File: src/rtl/key_step_debouncer.sv
// Push-button conditioner: 2-flop synchronisers, press/release debounce FSM, one-cycle step strobe.
// Optional auto-repeat while held is enabled by defining AUTOREPEAT_EN.
module key_step_debouncer #(
  parameter int DEBOUNCE_CYCLES = 16,
  parameter int REPEAT_DELAY    = 64,
  parameter int REPEAT_PERIOD   = 16
) (
  input  logic clk,
  input  logic reset,
  input  logic key_n,
  input  logic sw_dir,
  output logic step,
  output logic dir,
  output logic pressed
);

  localparam int CW = ($clog2(DEBOUNCE_CYCLES) > 1) ? $clog2(DEBOUNCE_CYCLES) : 1;
  localparam logic [CW-1:0] CNT_LAST = CW'(DEBOUNCE_CYCLES - 1);

  typedef enum logic [1:0] {
    IDLE,
    PRESS_WAIT,
    PRESSED,
    RELEASE_WAIT
  } state_t;

  logic [1:0]    key_sync_q, key_sync_d;
  logic [1:0]    dir_sync_q, dir_sync_d;
  state_t        state_q, state_d;
  logic [CW-1:0] cnt_q, cnt_d;
  logic          step_q, step_d;
  logic          dir_q, dir_d;
  logic          pressed_q, pressed_d;
  logic          key_s, dir_s;

`ifdef AUTOREPEAT_EN
  localparam int RMAX = (REPEAT_DELAY > REPEAT_PERIOD) ? REPEAT_DELAY : REPEAT_PERIOD;
  localparam int RW   = $clog2(RMAX + 1);
  localparam logic [RW-1:0] DELAY_LAST  = RW'(REPEAT_DELAY - 1);
  localparam logic [RW-1:0] PERIOD_LAST = RW'(REPEAT_PERIOD - 1);

  logic [RW-1:0] rpt_q, rpt_d;
  logic          first_q, first_d;
`endif

  assign key_s = key_sync_q[1];
  assign dir_s = dir_sync_q[1];

  always_comb begin
    key_sync_d = {key_sync_q[0], key_n};
    dir_sync_d = {dir_sync_q[0], sw_dir};
    state_d    = state_q;
    cnt_d      = cnt_q;
    step_d     = 1'b0;
    dir_d      = dir_q;
`ifdef AUTOREPEAT_EN
    rpt_d      = rpt_q;
    first_d    = first_q;
`endif

    unique case (state_q)
      IDLE: begin
        if (!key_s) begin
          state_d = PRESS_WAIT;
          cnt_d   = '0;
        end
      end
      PRESS_WAIT: begin
        if (key_s) begin
          state_d = IDLE;
        end else if (cnt_q == CNT_LAST) begin
          state_d = PRESSED;
          step_d  = 1'b1;
          dir_d   = dir_s;
`ifdef AUTOREPEAT_EN
          rpt_d   = '0;
          first_d = 1'b1;
`endif
        end else begin
          cnt_d = cnt_q + 1'b1;
        end
      end
      PRESSED: begin
        if (key_s) begin
          state_d = RELEASE_WAIT;
          cnt_d   = '0;
        end
`ifdef AUTOREPEAT_EN
        // First repeat waits REPEAT_DELAY after acceptance, the rest REPEAT_PERIOD.
        else if (rpt_q == (first_q ? DELAY_LAST : PERIOD_LAST)) begin
          step_d  = 1'b1;
          dir_d   = dir_s;
          rpt_d   = '0;
          first_d = 1'b0;
        end else begin
          rpt_d = rpt_q + 1'b1;
        end
`endif
      end
      RELEASE_WAIT: begin
        if (!key_s) begin
          state_d = PRESSED;
`ifdef AUTOREPEAT_EN
          rpt_d   = '0;
          first_d = 1'b1;
`endif
        end else if (cnt_q == CNT_LAST) begin
          state_d = IDLE;
`ifdef AUTOREPEAT_EN
          rpt_d   = '0;
`endif
        end else begin
          cnt_d = cnt_q + 1'b1;
        end
      end
      default: state_d = IDLE;
    endcase

    pressed_d = (state_d == PRESSED) || (state_d == RELEASE_WAIT);
  end

  always_ff @(posedge clk or posedge reset) begin
    if (reset) begin
      key_sync_q <= 2'b11;
      dir_sync_q <= 2'b00;
      state_q    <= IDLE;
      cnt_q      <= '0;
      step_q     <= 1'b0;
      dir_q      <= 1'b0;
      pressed_q  <= 1'b0;
`ifdef AUTOREPEAT_EN
      rpt_q      <= '0;
      first_q    <= 1'b1;
`endif
    end else begin
      key_sync_q <= key_sync_d;
      dir_sync_q <= dir_sync_d;
      state_q    <= state_d;
      cnt_q      <= cnt_d;
      step_q     <= step_d;
      dir_q      <= dir_d;
      pressed_q  <= pressed_d;
`ifdef AUTOREPEAT_EN
      rpt_q      <= rpt_d;
      first_q    <= first_d;
`endif
    end
  end

  assign step    = step_q;
  assign dir     = dir_q;
  assign pressed = pressed_q;

endmodule
File: config.mk
export PLATFORM = ihp-sg13g2
export DESIGN_NAME = key_step_debouncer
export DESIGN_NICKNAME = d
export VERILOG_FILES = /design/src/rtl/key_step_debouncer.sv
export SDC_FILE = /design/constraint.sdc
export NUM_CORES = 1
export LEC_CHECK = 0
export ABC_AREA = 1
export ABC_CLOCK_PERIOD_IN_PS = 1690
export BUFFER_PORTS_ARGS = -buffer_cell sg13g2_buf_2
export CORE_AREA = 24 24 87 90
export CTS_CLUSTER_DIAMETER = 50
export CTS_CLUSTER_SIZE = 6
export DETAILED_ROUTE_END_ITERATION = 6
export DIE_AREA = 0 0 111 114
export SYNTH_ARGS = -nofsm -noshare
export SYNTH_HDL_FRONTEND = slang
export SYNTH_SLANG_ARGS = --single-unit
File: constraint.sdc
create_clock -name clk -period 1.69 [get_ports clk]
set_clock_uncertainty 0.2 [all_clocks]
set_input_delay 0.169 -clock clk [delete_from_list [all_inputs] [get_ports clk]]
set_output_delay 0.169 -clock clk [all_outputs]
set_load 0.02 [all_outputs]
==> Word-level counts from Yosys, hierarchy flattened <==
Cells that the tools add are included.
{ "word_totals": {"regBits": 13, "input_bits": 4, "wordCells": 39} }
{ "op_classes": {"n_eq_ne": 10, "mux": 16, "reduce_logical": 4, "add_sub_neg": 1, "bitwise_logic": 1} }
{ "op_table": {"columns": ["operator", "count"], "rows": [
  ["two-way mux 4 bit", 5],
  ["one-hot mux 4 bit (4 select lines)", 1],
  ["two-way mux 2 bit", 6],
  ["equality test 2 bit (second input constant)", 4],
  ["inequality test 2 bit (second input constant)", 4],
  ["one-hot mux 2 bit (4 select lines)", 1],
  ["adder 4 x 1 -> 4 bit (second input constant)", 1],
  ["equality test 4 bit (second input constant)", 1],
  ["AND reduction 4 bit", 1],
  ["two-way mux 1 bit", 3],
  ["AND reduction 3 bit", 1],
  ["equality test 2 x 1 -> 1 bit (second input constant)", 1],
  ["zero test 2 bit", 1],
  ["logical OR 1 bit", 1],
  ["NOT 1 bit", 1]
]} }

==> Logic depth before layout (Yosys ltp) <==
Gate-level depths: netlist of the first run.
{ "logic_depth": {"word_depth": 6, "ltp_mapped": 6, "depth_no_buf": 6} }

==> Least setup slack after synthesis of the first run <==
Ideal clock, no wire load.
{ "synth_timing": {"kind": "register to register", "startpoint": "reg pressed (netlist name)", "endpoint": "reg cnt_q[1]", "setup_ns": 0.121, "setup_slack_ns": 0.710, "path_stages_with_launch": 5, "arrival_time_ns": 0.659, "path_cell_list": "dfrbpq_1 -> xor2_1 -> nand2_2 -> nand2_1 -> nand2_1"} }
{ "synth_lines": {"columns": ["element", "line", "source"], "rows": [
  ["to (signal assigned)", "139", "cnt_q <= cnt_d;"],
  ["to (decl)", "30", "logic [CW-1:0] cnt_q, cnt_d;"]
]} }

==> metrics.md, run 1 <==
| Metric | Value |
|---|---|
| Run status | `finished clean` |
| Via count | `333` |
| RSZ-0062 raised after global routing | `no` |
| Initial Util | `23.3%` |
| Clock sinks | `12` |
| DRT antenna net count | `0` |
| CP most frequent cell | `nand2_1` |
| Synthesized area | `885 µm²` |
| Buffers on Ports | `6` |
| TritonCTS clock tree | `built` |
| CP top delay family | `XOR/XNOR gates` |
| Post-CTS Hold Buffers | `2` |
| Vias per inst | `5.46` |
| Util after Layout | `26.5%` |
| Yosys reg bits | `12` |
| Share of cells above drive strength 1 | `21.3%` |
| N_diodes | `0` |
| Root Buffer | `buf_2` |
| Total power | `509 µW` |
| Final setup viols | `0` |
| CP max stage delay | `0.27 ns` |
| Leak Pwr | `176 nW` |
| RR Endpoint | `cnt_q[1]$_DFFE_PP0P_` |
| DP Cell Count | `56` |
| Start of the worst register-to-register path | `pressed$_DFF_PP0_` |
| TritonCTS Buffers | `3` |
| Worst R2R Setup Slack | `0.66 ns` |
| Crit path launch | `pressed$_DFF_PP0_` |
| Synth warnings | `1` |
| Final std cells w/o fill | `61` |
| CP cell instances | `xor2_1, nand2_2, nand2_1, nand2_1` |
| Post_cts resized | `0` |
| Initial antenna violation count | `0` |
| Row count | `16` |
| 1st-pass router iterations | `2` |
| Htree depth | `1` |
| Critical Path Slowest Stage Cell | `xor2_1` |
| Most common cell after layout, fill and taps aside | `dfrbpq_1` |
| GP Congestion | `0.461` |
| Post-CTS setup buffer count | `0` |
| Post-synthesis compound-gate area fraction | `3.07%` |
| Largest net degree at the start of global routing | `8` |
| Sequential fraction of the synthesis area | `66.4%` |
| Multiplexer share of the synthesized area | `0%` |
| FMAX | `970 MHz` |
| Full die area | `0.0127 mm²` |
| CP endpoint kind | `register` |
| Max-cap check violation count | `0` |
| Post-Syn Instances | `49` |
| Skew-Pair Late Insertion Delay | `0.16 ns` |
| Sum Neg Setup Slack | `0 ns` |
| Synth top area share | `66.4%` |
| Post-synthesis xor/xnor area fraction | `1.64%` |
| Area delta synth->final | `13.7%` |
| WP buf/inv | `0` |
| Hold WC Path Type | `register to register` |
| CP Class | `register to register` |
| Main combinational cell family by area after synthesis | `simple AND/OR/NAND/NOR gates` |
| Post-synth top area cell | `dfrbpq_1` |
| Syn_area_per_cell | `18.1 µm²` |
| Net count of the mapped netlist | `53` |
| Worst-path fanout max | `6` |
| VDD IR max | `2580 µV` |
| Final-stage net count | `67` |
| Hpwl dp | `899 µm` |
| Vias in the first global route | `336` |
| Core area | `0.00380 mm²` |
| Max-fanout violation count | `0` |
| Synth top area cells | `dfrbpq_1 (66%), nand2_1 (8.2%), inv_1 (4.9%)` |
| Grt ovf | `0` |
| Clock Pin Slew Worst Setup and Hold Paths | `0.06 ns` |
| CTS Buffer Depth | `2` |
| First-pass GRT wire length | `1.81 mm` |
| Routed len/inst | `18.8 µm` |
| Final Instance Area | `0.00101 mm²` |
| Area after DPL | `947 µm²` |
| Die height | `114 µm` |
| Synth cell types | `13` |
| Initial DRC count | `4` |
| Startpoint types | `register` |
| Total track usage | `1.42%` |
| Die Wd | `111 µm` |
| Pwr/cell area | `506 mW/mm²` |
| Critical path arrival | `0.89 ns` |
| Critical path depth | `4` |
| DRC violations left | `0` |
| Period utilization | `61.0%` |
| Final hold violation count | `0` |
| Most frequent cells in the layout | `dfrbpq_1 (12), nand2_1 (10), buf_2 (9)` |
| Tmin final | `1.03 ns` |
| CP required | `1.54 ns` |
| Actual slew at the worst max-slew pin | `0.268 ns` |
| Crit path to | `cnt_q[1]$_DFFE_PP0P_` |
| N_taps | `0` |
| Top Ports | `7` |
| Fin. max-slew vios | `0` |
| Simple logic cell fraction of the synthesized area | `24.0%` |
| Worst r2r path cells | `4` |
| DRT Wirelength | `1.15 mm` |
| Relative slew slack | `89.3%` |
## worst min path at each step
stage | depth (start not counted) | slack (ns) | endpoint | startpoint
finish | 0 | 0.002 | dir_sync_q[1]$_DFF_PP0_ | dir_sync_q[0]$_DFF_PP0_
detailed placement | 0 | -0.01 | key_sync_q[1]$_DFF_PP1_ | key_sync_q[0]$_DFF_PP1_
floorplan | 0 | -0.02 | dir_sync_q[1]$_DFF_PP0_ | dir_sync_q[0]$_DFF_PP0_
CTS | 0 | 0.004 | key_sync_q[1]$_DFF_PP1_ | key_sync_q[0]$_DFF_PP1_
global placement | 0 | -0.01 | dir_sync_q[1]$_DFF_PP0_ | dir_sync_q[0]$_DFF_PP0_
global route | 0 | 0.01 | dir_sync_q[1]$_DFF_PP0_ | dir_sync_q[0]$_DFF_PP0_
## report_power, final
group / internal (mW) / total [mW] / switching (mW)
Combinational: 0.0120 / 0.0245 / 0.0126
Sequential: 0.392 / 0.398 / 0.00546
Clock: 0.0354 / 0.0867 / 0.0511
Total: 0.440 / 0.509 / 0.0692
## registers in the layout, indices dropped and copies added (netlist names)
| signal | cells |
|---|---|
| cnt_q | 4 |
| step | 1 |
| pressed | 1 |
| state_q | 1 |
| dir | 1 |
| dir_sync_q | 2 |
| key_sync_q | 2 |
## synthesized netlist by cell type (all sizes together)
cell	instances
nand2	13
dfrbpq	12
inv	8
nand3	4
nor2	4
a21oi	2
nand2b	1
nand4	1
nor2b	1
nor3	1
o21ai	1
xor2	1
## metal layers
metal | wire length (µm) | GRT usage (%) | vias up
Metal1 | - | - | 186
Metal3 | 573 | 2.81 | 4
Metal5 | 0 | 0 | -
Metal4 | 13 | 0 | 0
Metal2 | 559 | 2.85 | 143
## logic make-up (layout without fill, tap and decap cells)
kind of cell	count (synthesis)	in the layout
compound gates	3	3
xor+xnor	1	1
buf+inv	8	20
flops	12	12
simple gates	25	25
## per-stage QoR
stage / setup WS, ns / hold WS [ns]
2_1_floorplan: 0.710 / -0.0164
3_3_place_gp: 0.721 / -0.0146
6_report: 0.659 / 0.00216
4_1_cts: 0.662 / 0.00450
3_5_place_dp: 0.682 / -0.0128
5_1_grt: 0.568 / 0.0119
## cell type report
cell class                      count  area (µm²)
Fill cell                         274        2800
Multi-Input combinational cell     29         254
Clock buffer                        3        27.2
Inverter                            8        43.5
Timing Repair Buffer                9        94.3
Sequential cell                    12         588
(Power assumes the default switching activity.)
==> run 2, diff against run 1 <==
--- a/config.mk
+++ b/config.mk
@@ -5,8 +5,8 @@
 export SDC_FILE = /design/constraint.sdc
 export NUM_CORES = 1
 export LEC_CHECK = 0
-export ABC_AREA = 1
-export ABC_CLOCK_PERIOD_IN_PS = 1690
+export ABC_AREA = 0
+export ABC_CLOCK_PERIOD_IN_PS = 1000
 export BUFFER_PORTS_ARGS = -buffer_cell sg13g2_buf_2
 export CORE_AREA = 24 24 87 90
 export CTS_CLUSTER_DIAMETER = 50
==> constraint.sdc (replaced) <==
create_clock -name clk -period 1 [get_ports clk]
set_clock_uncertainty 0.2 [all_clocks]
set_input_delay 0.1 -clock clk [delete_from_list [all_inputs] [get_ports clk]]
set_output_delay 0.1 -clock clk [all_outputs]
set_load 0.02 [all_outputs]
==> metrics.md, run 2 <==
| Metric | Value |
|---|---|
| Yosys reg bits | `12 (unchanged)` |
| Initial Util | `22.3% (-0.95 points)` |
| CP endpoint kind | `register` |
| FMAX | `1030 MHz (+6.0%)` |
| Main synth FF type | `dfrbpq_1` |
| Synth cell types | `14 (+1)` |
| N_taps | `0 (unchanged)` |
| Vias per inst | `5.30 (-3.0%)` |
| Dpl ws | `0.0240 ns (-0.658 ns)` |
| DRC violations left | `0 (unchanged)` |
| Largest Register | `cnt_q` |
| Synth warnings | `1 (unchanged)` |
| GP Congestion | `0.491 (+6.4%)` |
| Post-Syn Instances | `38 (-22%)` |
| Post-synth top area cell | `dfrbpq_1` |
| N_diodes | `0 (unchanged)` |
| Actual slew at the worst max-slew pin | `0.159 ns (-0.108 ns)` |
| CP required | `0.85 ns (-0.69 ns)` |
| Final hold violation count | `0 (unchanged)` |
| Root Buffer | `buf_2` |
| Net count of the mapped netlist | `42 (-21%)` |
| Largest registers | `cnt_q x4, dir_sync_q x2, key_sync_q x2` |
| Share of cells above drive strength 1 | `34.4% (+13 points)` |
| Die Wd | `111 µm (unchanged)` |
| Skew-Pair Late Insertion Delay | `0.17 ns (about the same)` |
| Synth top area cells | `dfrbpq_1 (69%), a21oi_1 (4.3%), mux2_1 (4.3%)` |
| Core area | `0.00380 mm² (unchanged)` |
| Largest net degree at the start of global routing | `8 (unchanged)` |
| Max FFs per register | `4 (unchanged)` |
| Sum Neg Setup Slack | `0 ns (unchanged)` |
| Hold WC Path Type | `register to register` |
| Run status | `finished clean` |
| Worst R2R Setup Slack | `0.03 ns (-0.63 ns)` |
| Vias in the first global route | `314 (-6.5%)` |
| Tmin final | `0.973 ns (-0.0582 ns)` |
| RSZ-0062 raised after global routing | `yes` |
| Clock Pin Slew Worst Setup and Hold Paths | `0.07 ns (about the same)` |
| 1st-pass router iterations | `2 (unchanged)` |
| Fin. max-slew vios | `0 (unchanged)` |
| Sequential fraction of the synthesis area | `69.2% (+2.8 points)` |
| Full die area | `0.0127 mm² (unchanged)` |
| FILL cells | `261 (-4.7%)` |
| Relative slew slack | `93.6% (+4.3 points)` |
| Clock sinks | `12 (unchanged)` |
| Max-fanout violation count | `0 (unchanged)` |
| Most frequent cells in the layout | `buf_2 (12), buf_1 (9), dfrbpq_1 (8)` |
| Synth top area share | `69.2% (+2.8 points)` |
| Die height | `114 µm (unchanged)` |
| Max-cap check violation count | `0 (unchanged)` |
| Leak Pwr | `175 nW (-0.96%)` |
| Buffers on Ports | `6 (unchanged)` |
| Initial antenna violation count | `0 (unchanged)` |
| Most common cell after layout, fill and taps aside | `buf_2` |
| Count leader, synth | `dfrbpq_1` |
| CTS Buffer Depth | `2 (unchanged)` |
| TritonCTS Buffers | `3 (unchanged)` |
| Total track usage | `1.47% (+0.049 points)` |
| Initial DRC count | `12 (+8)` |
| First-pass GRT wire length | `1.89 mm (+4.4%)` |
| Most frequent cells after synthesis | `dfrbpq_1 (12), a21oi_1 (4), inv_1 (4)` |
| DRT Wirelength | `1.25 mm (+9.3%)` |
| VDD IR max | `5580 µV (+120%)` |
| Worst-path fanout max | `4 (-2)` |
| Startpoint types | `register` |
| TritonCTS clock tree | `built` |
| Final std cells w/o fill | `61 (unchanged)` |
| Area delta synth->final | `27.4%` |
| Critical path arrival | `0.82 ns (-0.07 ns)` |
| Period utilization | `97.3% (+36 points)` |
| PnR worst setup slack | `0.0275 ns (-0.632 ns)` |
| Synthesized area | `849 µm² (-4.1%)` |
| Routed len/inst | `20.5 µm (+9.3%)` |
| Util after Layout | `28.4% (+2.0 points)` |
| CP Class | `register to register` |
| DP Cell Count | `51 (-8.9%)` |
| Top Ports | `7 (unchanged)` |
| Syn_area_per_cell | `22.3 µm² (+24%)` |
| Final-stage net count | `66 (-1.5%)` |
| Htree depth | `1 (unchanged)` |
| Pwr/cell area | `866 mW/mm² (+71%)` |
| DRT antenna net count | `0 (unchanged)` |
| Grt ovf | `0 (unchanged)` |
| Final setup viols | `0 (unchanged)` |
| Row count | `16 (unchanged)` |
| Via count | `323 (-3.0%)` |
run 2: final cells by class:
type	instances	area, µm²	area share, %
clock buffers	4	34.5	3.19
inverters	4	21.8	2.01
flip-flops and latches	12	595	55.0
repair buffers	19	172	15.9
multi-input cells	22	258	23.8
run 2: cell families (layout without fill, tap and decap cells):
kind of cell	count (synthesis)	in the layout	synth area share, %
AO/OA/AOI/OAI	7	7	7.69
multiplexers	3	3	6.62
XOR/XNOR	1	1	1.71
buffers and inverters	4	27	2.56
flip-flops	12	12	69.2
AND/OR/NAND/NOR	11	11	12.2
run 2: critical path: stages (launching register included):
cell	delay, ns
dfrbpq_2	0.21
xor2_1	0.18
buf_2	0.14
a21oi_2	0.07
a21oi_2	0.06
run 2: final timing paths:
check / start / end / cells after the start
setup / recovery: key_sync_q[1]$_DFF_PP1_ / cnt_q[1]$_DFFE_PP0P_ / 4
hold reg to reg: dir_sync_q[0]$_DFF_PP0_ / dir_sync_q[1]$_DFF_PP0_ / 0
min in group asynchronous: reset / key_sync_q[1]$_DFF_PP1_ / 2
hold / removal: dir_sync_q[0]$_DFF_PP0_ / dir_sync_q[1]$_DFF_PP0_ / 0
max in group asynchronous: reset / step$_DFF_PP0_ / 3
setup reg to reg: key_sync_q[1]$_DFF_PP1_ / cnt_q[1]$_DFFE_PP0P_ / 4
run 2: per-stage QoR:
step / cell area [µm²] / hold WS, ns / total power, mW
final: 1080 / 0.00317 / 0.937
after global routing: 1080 / 0.0124 / 0.974
after CTS: 1030 / 0.00525 / 0.922
after detailed placement: 958 / -0.0145 / 0.758
after global placement: 958 / -0.0147 / 0.756
after floorplan: 851 / -0.0678 / 0.735
run 2: repair_timing:
| action | 4_1_cts | 5_1_grt |
|---|---|---|
| setup buffers | 0 | 4 |
| endpoints found under the setup margin | 0 | 6 |
| hold buffers | 2 | 0 |
| gates resized for setup | 0 | 9 |
| endpoints found under the hold margin | 2 | 0 |
run 2: layer usage:
metal	wire (µm)	global-route usage, %
Metal2	601	2.93
Metal3	637	2.93
Metal4	14	0
Metal5	0	0
run 2: where the power goes:
group | total (mW) | switching, mW | internal (mW)
Combinational | 0.0819 | 0.0404 | 0.0415
Clock | 0.163 | 0.0917 | 0.0710
Sequential | 0.692 | 0.0116 | 0.680
Total | 0.937 | 0.144 | 0.793
==> run 3, diff against run 2 <==
--- a/config.mk
+++ b/config.mk
@@ -13,6 +13,7 @@
 export CTS_CLUSTER_SIZE = 6
 export DETAILED_ROUTE_END_ITERATION = 6
 export DIE_AREA = 0 0 111 114
+export PLACE_DENSITY = 0.36
 export SYNTH_ARGS = -nofsm -noshare
 export SYNTH_HDL_FRONTEND = slang
 export SYNTH_SLANG_ARGS = --single-unit
==> metrics.md, run 3 (same netlist as run 2, synthesis figures left out) <==
| Metric | Value |
|---|---|
| Fin. max-slew vios | `0 (unchanged)` |
| CP Class | `register to register` |
| Buffers on Ports | `6 (unchanged)` |
| Clock power share | `17.9% (+0.5 points)` |
| Top Ports | `7 (unchanged)` |
| Largest registers | `cnt_q x4, dir_sync_q x2, key_sync_q x2` |
| Hold WC Path Type | `register to register` |
| Startpoint types | `register` |
| Failing checks | `setup timing` |
| Die height | `114 µm (unchanged)` |
| Die Wd | `111 µm (unchanged)` |
| DRT Wirelength | `1.32 mm (+5.6%)` |
| RR Endpoint | `cnt_q[0]$_DFFE_PP0P_` |
| Min-Delay Startpoint | `dir_sync_q[0]$_DFF_PP0_` |
| Vias per inst | `5.91 (+12%)` |
| Sw frac | `15.2% (-0.10 points)` |
| Most common cell after layout, fill and taps aside | `buf_2` |
| TritonCTS clock tree | `built` |
| Htree depth | `1 (unchanged)` |
| Initial antenna violation count | `0 (unchanged)` |
| Multi-input gate area | `243 µm² (-5.6%)` |
| N_diodes | `0 (unchanged)` |
| RSZ-0062 raised after global routing | `yes` |
| CP required | `0.85 ns (about the same)` |
| Internal power | `786 µW (-0.93%)` |
| Start of the worst register-to-register path | `pressed$_DFF_PP0_` |
| Run status | `complete, but fails checks` |
| Sum Neg Setup Slack | `-0.0419 ns (-0.0419 ns)` |
| Share of cells above drive strength 1 | `29.3% (-5.1 points)` |
| Final std cells w/o fill | `58 (-4.9%)` |
| Worst R2R Setup Slack | `-0.02 ns (-0.05 ns)` |
| TritonCTS Buffers | `3 (unchanged)` |
| Full die area | `0.0127 mm² (unchanged)` |
| N_taps | `0 (unchanged)` |
| Max-cap check violation count | `0 (unchanged)` |
| Max-fanout violation count | `0 (unchanged)` |
| Tmin final | `1.02 ns (+0.0487 ns)` |
| Final hold violation count | `0 (unchanged)` |
| Final setup viols | `2 (+2)` |
| Relative slew slack | `92.3% (-1.4 points)` |
| Routed length on Metal2 | `653 µm (+8.7%)` |
| Grt ovf | `0 (unchanged)` |
| Largest net degree at the start of global routing | `9 (+1)` |
| Hpwl dp | `1.00 mm` |
| Area delta synth->final | `22.7%` |
| Core area | `0.00380 mm² (unchanged)` |
| Psw | `141 µW (-1.7%)` |
| Pwr/cell area | `890 mW/mm² (+2.7%)` |
| GP Congestion | `0.476 (-3.2%)` |
| Vias in the first global route | `344 (+9.6%)` |
| FMAX | `979 MHz (-4.8%)` |
| Worst-path fanout max | `4 (unchanged)` |
| Largest Register | `cnt_q` |
| DRT antenna net count | `0 (unchanged)` |
| Row count | `16 (unchanged)` |
| Clock Pin Slew Worst Setup and Hold Paths | `0.07 ns (about the same)` |
| Metal3 Wirelength | `643 µm (+0.94%)` |
| Clock sinks | `12 (unchanged)` |
| Leak Pwr | `177 nW (+1.2%)` |
| VDD IR max | `3940 µV (-30%)` |
| FILL cells | `261 (unchanged)` |
| DR WL Metal4 | `26 µm (+86%)` |
| Hold_ws | `0.00256 ns (-0.000615 ns)` |
| DRC violations left | `0 (unchanged)` |
| CTS Buffer Depth | `2 (unchanged)` |
| Most frequent cells in the layout | `buf_2 (11), dfrbpq_1 (9), buf_1 (7)` |
| PnR worst setup slack | `-0.0212 ns (-0.0487 ns)` |
| Skew-Pair Late Insertion Delay | `0.16 ns (about the same)` |
| Hold Path Cell Cnt | `0 (unchanged)` |
| First-pass GRT wire length | `2.10 mm (+11%)` |
| Via count | `343 (+6.2%)` |
| Total power | `927 µW (-1.0%)` |
| Routed len/inst | `22.8 µm (+11%)` |
| Actual slew at the worst max-slew pin | `0.194 ns (+0.0349 ns)` |
| DP Cell Count | `50 (-2.0%)` |
| 1st-pass router iterations | `3 (+1)` |
| Gate power share | `7.7% (-1.0 points)` |
| Final-stage net count | `63 (-4.5%)` |
| Hold endpoint | `dir_sync_q[1]$_DFF_PP0_` |
| Root Buffer | `buf_2` |
| Total track usage | `1.62% (+0.15 points)` |
| Critical path arrival | `0.87 ns (+0.05 ns)` |
| Initial Util | `22.3% (unchanged)` |
| Period utilization | `102% (+4.9 points)` |
| Seq pwr share | `74.4% (+0.5 points)` |
| CP endpoint kind | `register` |
| Max FFs per register | `4 (unchanged)` |
| Worst r2r path cells | `3 (-1)` |
| FF+latch area | `593 µm² (-0.30%)` |
| Initial DRC count | `66 (+54)` |
## run 3: cell types whose count changed in the layout (fill, tap and decap cells not counted)
cell / previous run / this run
buf_2: 12 / 11
a21oi_1: 1 / 4
a21oi_2: 3 / 0
dfrbpq_2: 4 / 3
dfrbpq_1: 8 / 9
buf_1: 9 / 7
and2_1: 2 / 1
and2_2: 1 / 2
## run 3: per-stage QoR
| step | utilization [%] | area, µm² | setup WS (ns) |
|---|---|---|---|
| finish | 27.4 | 1040 | -0.0212 |
| CTS | 27.1 | 1030 | -0.00670 |
| detailed placement | 25.0 | 951 | -0.0120 |
| global route | 27.4 | 1040 | -0.0414 |
| global placement | 25.0 | 951 | 0.0266 |
| floorplan | - | 851 | -0.0564 |
## run 3: repair_timing
action	4_1_cts	5_1_grt
hold buffers	2	0
resized for setup	2	3
hold endpoints to repair	2	0
setup buffers	1	1
pin swaps	1	4
endpoints found under the setup margin	3	7
## run 3: worst max-delay path by stage
| stage | start | endpoint | slack (ns) |
|---|---|---|---|
| final | pressed$_DFF_PP0_ | cnt_q[0]$_DFFE_PP0P_ | -0.02 |
| after global routing | key_sync_q[1]$_DFF_PP1_ | cnt_q[0]$_DFFE_PP0P_ | -0.04 |
| after CTS | key_sync_q[1]$_DFF_PP1_ | cnt_q[0]$_DFFE_PP0P_ | -0.007 |
| after detailed placement | key_sync_q[1]$_DFF_PP1_ | cnt_q[1]$_DFFE_PP0P_ | -0.01 |
| after global placement | pressed$_DFF_PP0_ | cnt_q[0]$_DFFE_PP0P_ | 0.03 |
| after floorplan | pressed$_DFF_PP0_ | cnt_q[0]$_DFFE_PP0P_ | -0.06 |
## run 3: power groups by stage
| stage | Combinational [mW] | Clock, mW | Sequential [mW] |
|---|---|---|---|
| 2_1_floorplan | 0.0344 | 0 | 0.700 |
| 3_3_place_gp | 0.0568 | 0 | 0.699 |
| 3_5_place_dp | 0.0593 | 0 | 0.700 |
| 4_1_cts | 0.0659 | 0.176 | 0.688 |
| 5_1_grt | 0.0792 | 0.191 | 0.690 |
| 6_report | 0.0713 | 0.166 | 0.690 |
## run 3: area by class of cell
| class | count | share of cell area, % |
|---|---|---|
| clock buffer | 4 | 3.31 |
| timing repair buffer | 16 | 14.3 |
| sequential | 12 | 57.0 |
| multi-input combinational | 22 | 23.3 |
| inverter | 4 | 2.09 |
## run 3: worst max-delay path, stage by stage, from the launching register on
cell and delay (ns):
dfrbpq_2 0.21, xor2_1 0.20, mux2_1 0.21, nand2b_1 0.09
## run 3: metal layers
metal   share of wire [%]  global-route usage [%]  vias up
Metal1                  -                       -      178
Metal2                 49                    3.55      155
Metal3                 49                    2.98       10
Metal4                2.0                       0        0
Metal5                  0                       0        -
